==> src/rtl/vpi_access_arbiter.sv <==
// rtl/vpi_access_arbiter.sv - round-robin sequencer sharing one backdoor value-access channel
module vpi_access_arbiter #(
  parameter int NUM_REQ  = 4,
  parameter int HANDLE_W = 16,
  parameter int DATA_W   = 32,
  parameter int TIMEOUT  = 255
) (
  input  logic                         clk,
  input  logic                         rst_n,
  input  logic [NUM_REQ-1:0]           req_valid,
  output logic [NUM_REQ-1:0]           req_ready,
  input  logic [NUM_REQ-1:0]           req_put,
  input  logic [NUM_REQ*HANDLE_W-1:0]  req_handle,
  input  logic [NUM_REQ*DATA_W-1:0]    req_value,
  output logic [NUM_REQ-1:0]           rsp_valid,
  output logic [DATA_W-1:0]            rsp_value,
  output logic [1:0]                   rsp_status,
  output logic                         acc_valid,
  input  logic                         acc_ready,
  output logic                         acc_put,
  output logic [HANDLE_W-1:0]          acc_handle,
  output logic [DATA_W-1:0]            acc_value,
  input  logic                         acc_rsp_valid,
  input  logic [DATA_W-1:0]            acc_rsp_value,
  input  logic                         acc_rsp_error,
  output logic                         busy
);

  localparam int PTR_W = (NUM_REQ > 1) ? $clog2(NUM_REQ) : 1;

  localparam logic [1:0] S_IDLE  = 2'd0;
  localparam logic [1:0] S_ISSUE = 2'd1;
  localparam logic [1:0] S_WAIT  = 2'd2;
  localparam logic [1:0] S_RESP  = 2'd3;

  localparam logic [1:0] ST_OK      = 2'd0;
  localparam logic [1:0] ST_ERROR   = 2'd1;
  localparam logic [1:0] ST_TIMEOUT = 2'd2;

  localparam logic [15:0]      TIMEOUT_C = 16'(TIMEOUT);
  localparam logic [PTR_W-1:0] LAST_IDX  = PTR_W'(NUM_REQ - 1);

  logic [1:0]          state;
  logic [PTR_W-1:0]    rr_ptr;
  logic [PTR_W-1:0]    grant_q;
  logic [15:0]         timer;
  logic                acc_put_q;
  logic [HANDLE_W-1:0] acc_handle_q;
  logic [DATA_W-1:0]   acc_value_q;
  logic [DATA_W-1:0]   rsp_value_q;
  logic [1:0]          rsp_status_q;

  logic                any_req;
  logic [PTR_W-1:0]    grant_idx;
  logic [PTR_W-1:0]    next_ptr;
  logic [PTR_W:0]      cand;
  logic                timer_expired;

  // Round-robin search: first valid requester at or after rr_ptr, wrapping.
  always_comb begin
    any_req   = 1'b0;
    grant_idx = '0;
    cand      = '0;
    for (int i = 0; i < NUM_REQ; i++) begin
      cand = {1'b0, rr_ptr} + (PTR_W + 1)'(i);
      if (cand >= (PTR_W + 1)'(NUM_REQ)) begin
        cand = cand - (PTR_W + 1)'(NUM_REQ);
      end
      if (!any_req && req_valid[cand[PTR_W-1:0]]) begin
        any_req   = 1'b1;
        grant_idx = cand[PTR_W-1:0];
      end
    end
  end

  assign next_ptr      = (grant_idx == LAST_IDX) ? '0 : grant_idx + PTR_W'(1);
  assign timer_expired = (timer == TIMEOUT_C);

  // Strobes are gated by rst_n so an access is abandoned on the very first reset cycle.
  assign req_ready  = (rst_n && state == S_IDLE && any_req) ? (NUM_REQ'(1) << grant_idx) : '0;
  assign rsp_valid  = (rst_n && state == S_RESP) ? (NUM_REQ'(1) << grant_q) : '0;
  assign acc_valid  = rst_n && (state == S_ISSUE);
  assign busy       = rst_n && (state != S_IDLE);
  assign acc_put    = acc_put_q;
  assign acc_handle = acc_handle_q;
  assign acc_value  = acc_value_q;
  assign rsp_value  = rsp_value_q;
  assign rsp_status = rsp_status_q;

  // Sequencer: grant, issue, wait for response or expiry, report, return to idle.
  always_ff @(posedge clk) begin
    if (!rst_n) begin
      state        <= S_IDLE;
      rr_ptr       <= '0;
      grant_q      <= '0;
      timer        <= '0;
      acc_put_q    <= 1'b0;
      acc_handle_q <= '0;
      acc_value_q  <= '0;
      rsp_value_q  <= '0;
      rsp_status_q <= ST_OK;
    end else begin
      case (state)
        S_IDLE: begin
          if (any_req) begin
            state        <= S_ISSUE;
            grant_q      <= grant_idx;
            rr_ptr       <= next_ptr;
            acc_put_q    <= req_put[grant_idx];
            acc_handle_q <= req_handle[grant_idx*HANDLE_W +: HANDLE_W];
            acc_value_q  <= req_value[grant_idx*DATA_W +: DATA_W];
            timer        <= '0;
          end
        end
        S_ISSUE: begin
          // Expiry here withdraws acc_valid; anything the channel returns later is ignored.
          if (timer_expired) begin
            state        <= S_RESP;
            rsp_status_q <= ST_TIMEOUT;
            rsp_value_q  <= '0;
          end else begin
            timer <= timer + 16'd1;
            if (acc_ready) begin
              state <= S_WAIT;
            end
          end
        end
        S_WAIT: begin
          // A response arriving on the expiry cycle still counts as a real response.
          if (acc_rsp_valid) begin
            state        <= S_RESP;
            rsp_status_q <= acc_rsp_error ? ST_ERROR : ST_OK;
            rsp_value_q  <= (acc_rsp_error || acc_put_q) ? '0 : acc_rsp_value;
          end else if (timer_expired) begin
            state        <= S_RESP;
            rsp_status_q <= ST_TIMEOUT;
            rsp_value_q  <= '0;
          end else begin
            timer <= timer + 16'd1;
          end
        end
        default: begin
          state <= S_IDLE;
        end
      endcase
    end
  end

endmodule

==> config.mk <==
export PLATFORM = asap7
export DESIGN_NAME = vpi_access_arbiter
export DESIGN_NICKNAME = d
export VERILOG_FILES = /design/src/rtl/vpi_access_arbiter.sv
export SDC_FILE = /design/constraint.sdc
export NUM_CORES = 1
export LEC_CHECK = 0
export BUFFER_PORTS_ARGS = -buffer_cell BUFx4_ASAP7_75t_R
export CORE_UTILIZATION = 48
export CORNER = BC
export CTS_CLUSTER_SIZE = 14
export DETAILED_ROUTE_END_ITERATION = 8
export PLACE_DENSITY = 0.93
export SYNTH_ARGS = -nofsm -noshare
export SYNTH_HDL_FRONTEND = slang
export SYNTH_SLANG_ARGS = --single-unit
export TNS_END_PERCENT = 20
==> constraint.sdc <==
# times in ps, capacitances in fF
create_clock -name clk -period 290 [get_ports clk]
set_input_delay 43.5 -clock clk [delete_from_list [all_inputs] [get_ports clk]]
set_output_delay 43.5 -clock clk [all_outputs]
set_load 1 [all_outputs]
# After elaboration in Yosys (flattened, before gate mapping)
# Cells that the tools add are included.
[op_classes]
div_mod_pow = 0
n_addsub = 9
n_reduce_logical = 19
n_mux = 43
bitwise = 0
n_mul = 0
magnitude_cmp = 9
n_eq_ne = 9
shift = 4
[op_table]
columns = ["operator", "count"]
rows = [
  ["indexed part select 128 x 8 -> 32 bit", 1],
  ["two-way mux 32 bit", 3],
  ["one-hot mux 32 bit (2 select lines)", 1],
  ["indexed part select 64 x 7 -> 16 bit", 1],
  ["two-way mux 16 bit", 3],
  ["one-hot mux 16 bit (3 select lines)", 1],
  ["two-way mux 2 bit", 16],
  ["adder 16 x 1 -> 16 bit (second input constant)", 1],
  ["== test 16 x 8 -> 1 bit (second input constant)", 1],
  ["< comparator 2 x 3 -> 1 bit (second input constant)", 5],
  ["binary-select mux 1 bit (select 2 bit)", 5],
  ["two-way mux 1 bit", 10],
  [">= comparator 3 bit (second input constant)", 3],
  ["logical AND 1 bit", 8],
  ["two-way mux 4 bit", 2],
  ["left shift 1 x 2 -> 4 bit (first input constant)", 2],
  ["subtractor 2 x 1 -> 2 bit (second input constant)", 4],
  ["adder 2 x 2 -> 3 bit (second input constant)", 2],
  ["== test 2 bit (second input constant)", 3],
  ["!= test 3 bit (second input constant)", 2],
  ["one-hot mux 2 bit (3 select lines)", 1],
  ["AND reduction 3 bit", 2],
  ["!= test 2 bit (second input constant)", 2],
  ["one-hot mux 2 bit (2 select lines)", 1],
  ["10 further kinds", 13],
]
[totals]
rom_bits = 0
ram_bits = 0
ff_bits = 105
latchBits = 0
mem_count = 0

# Longest topological paths before layout
[depth]
depth_word = 16
mapped_depth = 8
ltp_nobuf = 6

# Least setup slack after synthesis
# No wires, ideal clock.
[synth_timing]
path_kind = "reg2reg"
from = "register timer[2]"
to = "register timer[15]"
path_slack_ps = 53.0
path_stages_with_launch = 8
arrival_ps = 222.1
n_path_buf = 1
path_cell_list = "DFFHQNx1 OR4x1 OR3x1 OR4x1 BUFx3 OR4x1 XOR2x2 AND2x4"
[synth_via]
elab_chain_cells = 4
elab_cells_between_ends = 5
[synth_rtl]
columns = ["element", "line_no", "source"]
rows = [
  ["start, declared", "46", "logic [15:0] timer;"],
  ["start signal, assigned", "122", "timer <= timer + 16'd1;"],
  ["start signal, assigned", "139", "timer <= timer + 16'd1;"],
  ["adder 16 x 1 -> 16 bit / == test 16 x 8 -> 1 bit (equally long branches)", "122, 139, 77", ""],
  ["two-way mux 16 bit *", "117, 134", ""],
  ["two-way mux 16 bit", "130", "if (acc_rsp_valid) begin"],
  ["one-hot mux 16 bit (3 select lines) *", "103", "case (state)"],
]
# Every way passes the cells marked *; elsewhere a longest branch is shown, timed or not. The select of a mux whose other input is x is not followed.
# A chain may end at the register's enable or synchronous reset.

# Worst setup path in the final report
[layout_timing]
from = "register rr_ptr[0]"
to = "output port req_ready[0]"
[layout_via]
elab_chain_cells = 16
elab_cells_between_ends = 40
[layout_rtl]
columns = ["element", "line_no", "source"]
rows = [
  ["start, declared", "44", "logic [PTR_W-1:0] rr_ptr;"],
  ["start signal, assigned", "108", "rr_ptr <= next_ptr;"],
  ["parallel branches: the longest is 15 deep, another holds adder 2 x 1 -> 3 bit", "-", ""],
  ["two-way mux 4 bit *", "80", "assign req_ready = (rst_n && state == S_IDLE && any_req) ? (NUM_REQ'(1) << grant_idx) : '0;"],
  ["end, declared", "11", "output logic [NUM_REQ-1:0] req_ready,"],
]
# Every way passes the cells marked *. The select of a mux whose other input is x is not followed.

==> impl_results.md <==
- Root buffer cell: BUFx4
- Final worst path period need: 282.9 ps
- CTS tree: done
- Post-Syn Area per Cell: 0.1179 µm²
- Footprint of the multi-input gates: 47.95 µm²
- Via count: 7840
- Worst-Skew Late Latency: 51 ps
- Max cap viols: 0
- H-tree depth: 3
- Synth area leaders: DFFHQNx1, AND2x2, AO221x1, OA21x2, AO21x1
- DPL Wire Length: 1941 µm
- Setup Crit Path Kind: reg -> out
- Commonest cells after routing, fill and taps aside: BUFx4, AND2x2, DFFHQNx1
- Fraction of registers with async set/reset: 0%
- R2R Path End: acc_put$_SDFFE_PN0P_
- Drt first pass iters: 4
- Grt ovf: 0
- DIE WIDTH: 15.45 µm
- Vias/cell: 6.841
- Internal: 1.255 mW
- Synth cell types: 29
- Final setup vio count: 0
- Max Clk Rate: 3534 MHz
- CTS Buf Count: 9
- Critical path launch point type: flip-flop
- Post-synthesis register bit count: 105
- CTS Sinks: 105
- Worst reg2reg startpoint: state[0]$_SDFFE_PN0P_
- Largest family of logic cells by synthesized area: compound AO/OA/AOI/OAI gates
- Buffers on Ports: 329
- Peak supply drop: 4098 µV
- # IOs: 330
- Fraction of layout cells with a size suffix above 1: 60.31%
- YS warnings: 1
- Status: complete, no violations
- Sw Share: 26.67%
- First-pass GRT wire length: 3661 µm
- Clock power share: 25.9%
- Total power: 1.712 mW
- Post-synthesis simple-gate area fraction: 25.63%
- Sum Neg Setup Slack: 0 ps
- Routed wire length: 2435 µm
- Xor/xnor cell area share of the yosys netlist: 0.7391%
- Worst slew margin: 58.98%
- Crit-path max FO: 52
- Share of power burned in registers: 37.8%
- Final Slew Violations: 0
- Iter 0 DRT Violations: 229
- Hold Path Class: in -> reg
- P_leak: 87.97 nW
- Core region area: 177.2 µm²
- Reg2reg path depth: 6
- Clock buffer depth: 2
- Full die area: 238.6 µm²
- Number of diodes: 0
- DRT antenna net count: 0
- Yosys top cell by area: DFFHQNx1
- GR Util All Layers: 11.96%
- Syn Nets: 973
- Logic pwr share: 36.3%
- Top_reg_cell synth: DFFHQNx1
- Detailed-route DRC error count: 0
- Worst slew pin tran: 131.3 ps
- Post-Syn Area: 86.80 µm²
- Gpl congestion: 0.5906
- Adder and majority gate portion of the synthesized area: 0%
- Hold endpoint: rsp_value[6]$_SDFFE_PN0P_
- Final Cycle Share: 97.57%
- Crit end category: primary output
- Final Hold Fails: 0
- Most common cell after layout, fill and taps aside: BUFx4
- WHS Path Cells: 3
- Fill cells: 836
- Starting Density: 48.99%
- Seq. cell area: 30.62 µm²
- Critical Path RT: 247 ps
- Vias in the first global route: 7473
- Worst-path clk slew: 24 ps
- Crit path DAT: 239 ps
- Sequential share of the synthesized area: 35.28%
- Die Ht: 15.45 µm
- Largest net degree at the start of global routing: 59
- Internal reg-to-reg setup slack: 42 ps
- NetSw: 0.4565 mW
- Hold path start: acc_rsp_value[6]
- Cell Rows: 49
- Post-synthesis compound-gate area fraction: 28.54%
- NumNets Final: 1280
- Cell count after synthesis: 736
- Routed wire per std cell: 2.125 µm
- Worst Skew: 4.310 ps
- RSZ-0062 raised after global routing: no
- Layout Area Growth over Synthesis: 43.34%
- Post-synth top area share: 35.28%
- PwrDens: 13760 nW/µm²
-- cells by family after synthesis --
kind of cell / count (synthesis)
xor gates and xnor gates: 4
and+or+nand+nor: 249
buffers and inverters: 157
AOI/OAI and AO/OA: 221
DFF: 105
-- worst max-delay path, cell delays in order, from the launching register on --
cell and delay (ps):
DFFHQNx1 48, AO21x1 22, NAND2x1 12, OAI21x1 16
BUFx6f 22, AND2x2 30, BUFx4 18
-- area by class of cell --
cell class / count / area share (%)
Multi-Input combinational cell: 475 / 38.54
Timing Repair Buffer: 351 / 28.77
Sequential cell: 105 / 24.61
Inverter: 101 / 3.551
Tap cell: 98 / 2.297
Clock buffer: 14 / 2.074
Clock inverter: 2 / 0.1523
-- sequential cells by signal, summed over array words and instances, names as in the netlist --
register / cells
acc_handle: 16
acc_put: 1
rsp_value: 32
grant_q: 2
rr_ptr: 2
timer: 16
acc_value: 32
state: 2
rsp_status: 2
-- metrics by stage --
step | utilization [%] | instances | area [µm²] | hold slack [ps] | setup slack (ps)
4_1_cts | 69.86 | 1141 | 123.8 | 19.28 | 0.9041
5_1_grt | 70.22 | 1146 | 124.4 | 16.40 | 2.996
2_1_floorplan | - | 736 | 86.79 | 37.12 | 52.99
3_3_place_gp | 68.29 | 1125 | 121.0 | 38.62 | 42.02
3_5_place_dp | 68.29 | 1125 | 121.0 | 39.15 | 39.81
6_report | 70.22 | 1146 | 124.4 | 20.81 | 7.056
-- cell usage after synthesis (all sizes together), types with 5 or more instances --
cell    count
BUF        56
NAND2      10
AO21       61
AND3       12
INV       101
AO221      51
DFFHQN    105
AO32       32
OR3         9
AND2      195
AND4        6
OA211       5
OAI21       8
OR4         6
OA21       56
AOI21       5
-- metal layers --
| layer | up-vias | routed length [µm] | track usage [%] |
|---|---|---|---|
| M1 | 3121 | - | - |
| M2 | 3929 | 790 | 23.51 |
| M3 | 636 | 996 | 20.55 |
| M4 | 154 | 462 | 9.195 |
| M5 | 0 | 186 | 6.337 |
| M6 | 0 | 0 | 0 |
| M7 | - | 0 | 0 |
-- power groups by stage --
stage | combinational, mW | clock (mW) | sequential [mW]
floorplan | 0.384 | 0 | 0.666
global placement | 0.609 | 0 | 0.669
detailed placement | 0.612 | 0 | 0.670
CTS | 0.613 | 0.446 | 0.647
global route | 0.645 | 0.462 | 0.649
finish | 0.621 | 0.444 | 0.647
-- repair_timing --
item,CTS,global route
resized for setup,0,1
hold buffers,0,0
setup buffers,0,4
setup endpoints to repair,0,2
-- worst max-delay path by stage --
stage                           startpoint                     endpoint  slack (ps)  cells past startpoint
detailed placement            req_valid[2]   acc_handle[2]$_SDFFE_PN0P_          40                      7
finish              rr_ptr[0]$_SDFFE_PN0P_                 req_ready[0]           7                      6
CTS                 rr_ptr[1]$_SDFFE_PN0P_                 req_ready[0]         0.9                      6
floorplan            timer[2]$_SDFFE_PN0P_       timer[15]$_SDFFE_PN0P_          53                      7
global placement              req_valid[2]  acc_handle[11]$_SDFFE_PN0P_          42                      7
global route        rr_ptr[1]$_SDFFE_PN0P_                 req_ready[3]           3                      6
Power figures use the tool's default switching activity.
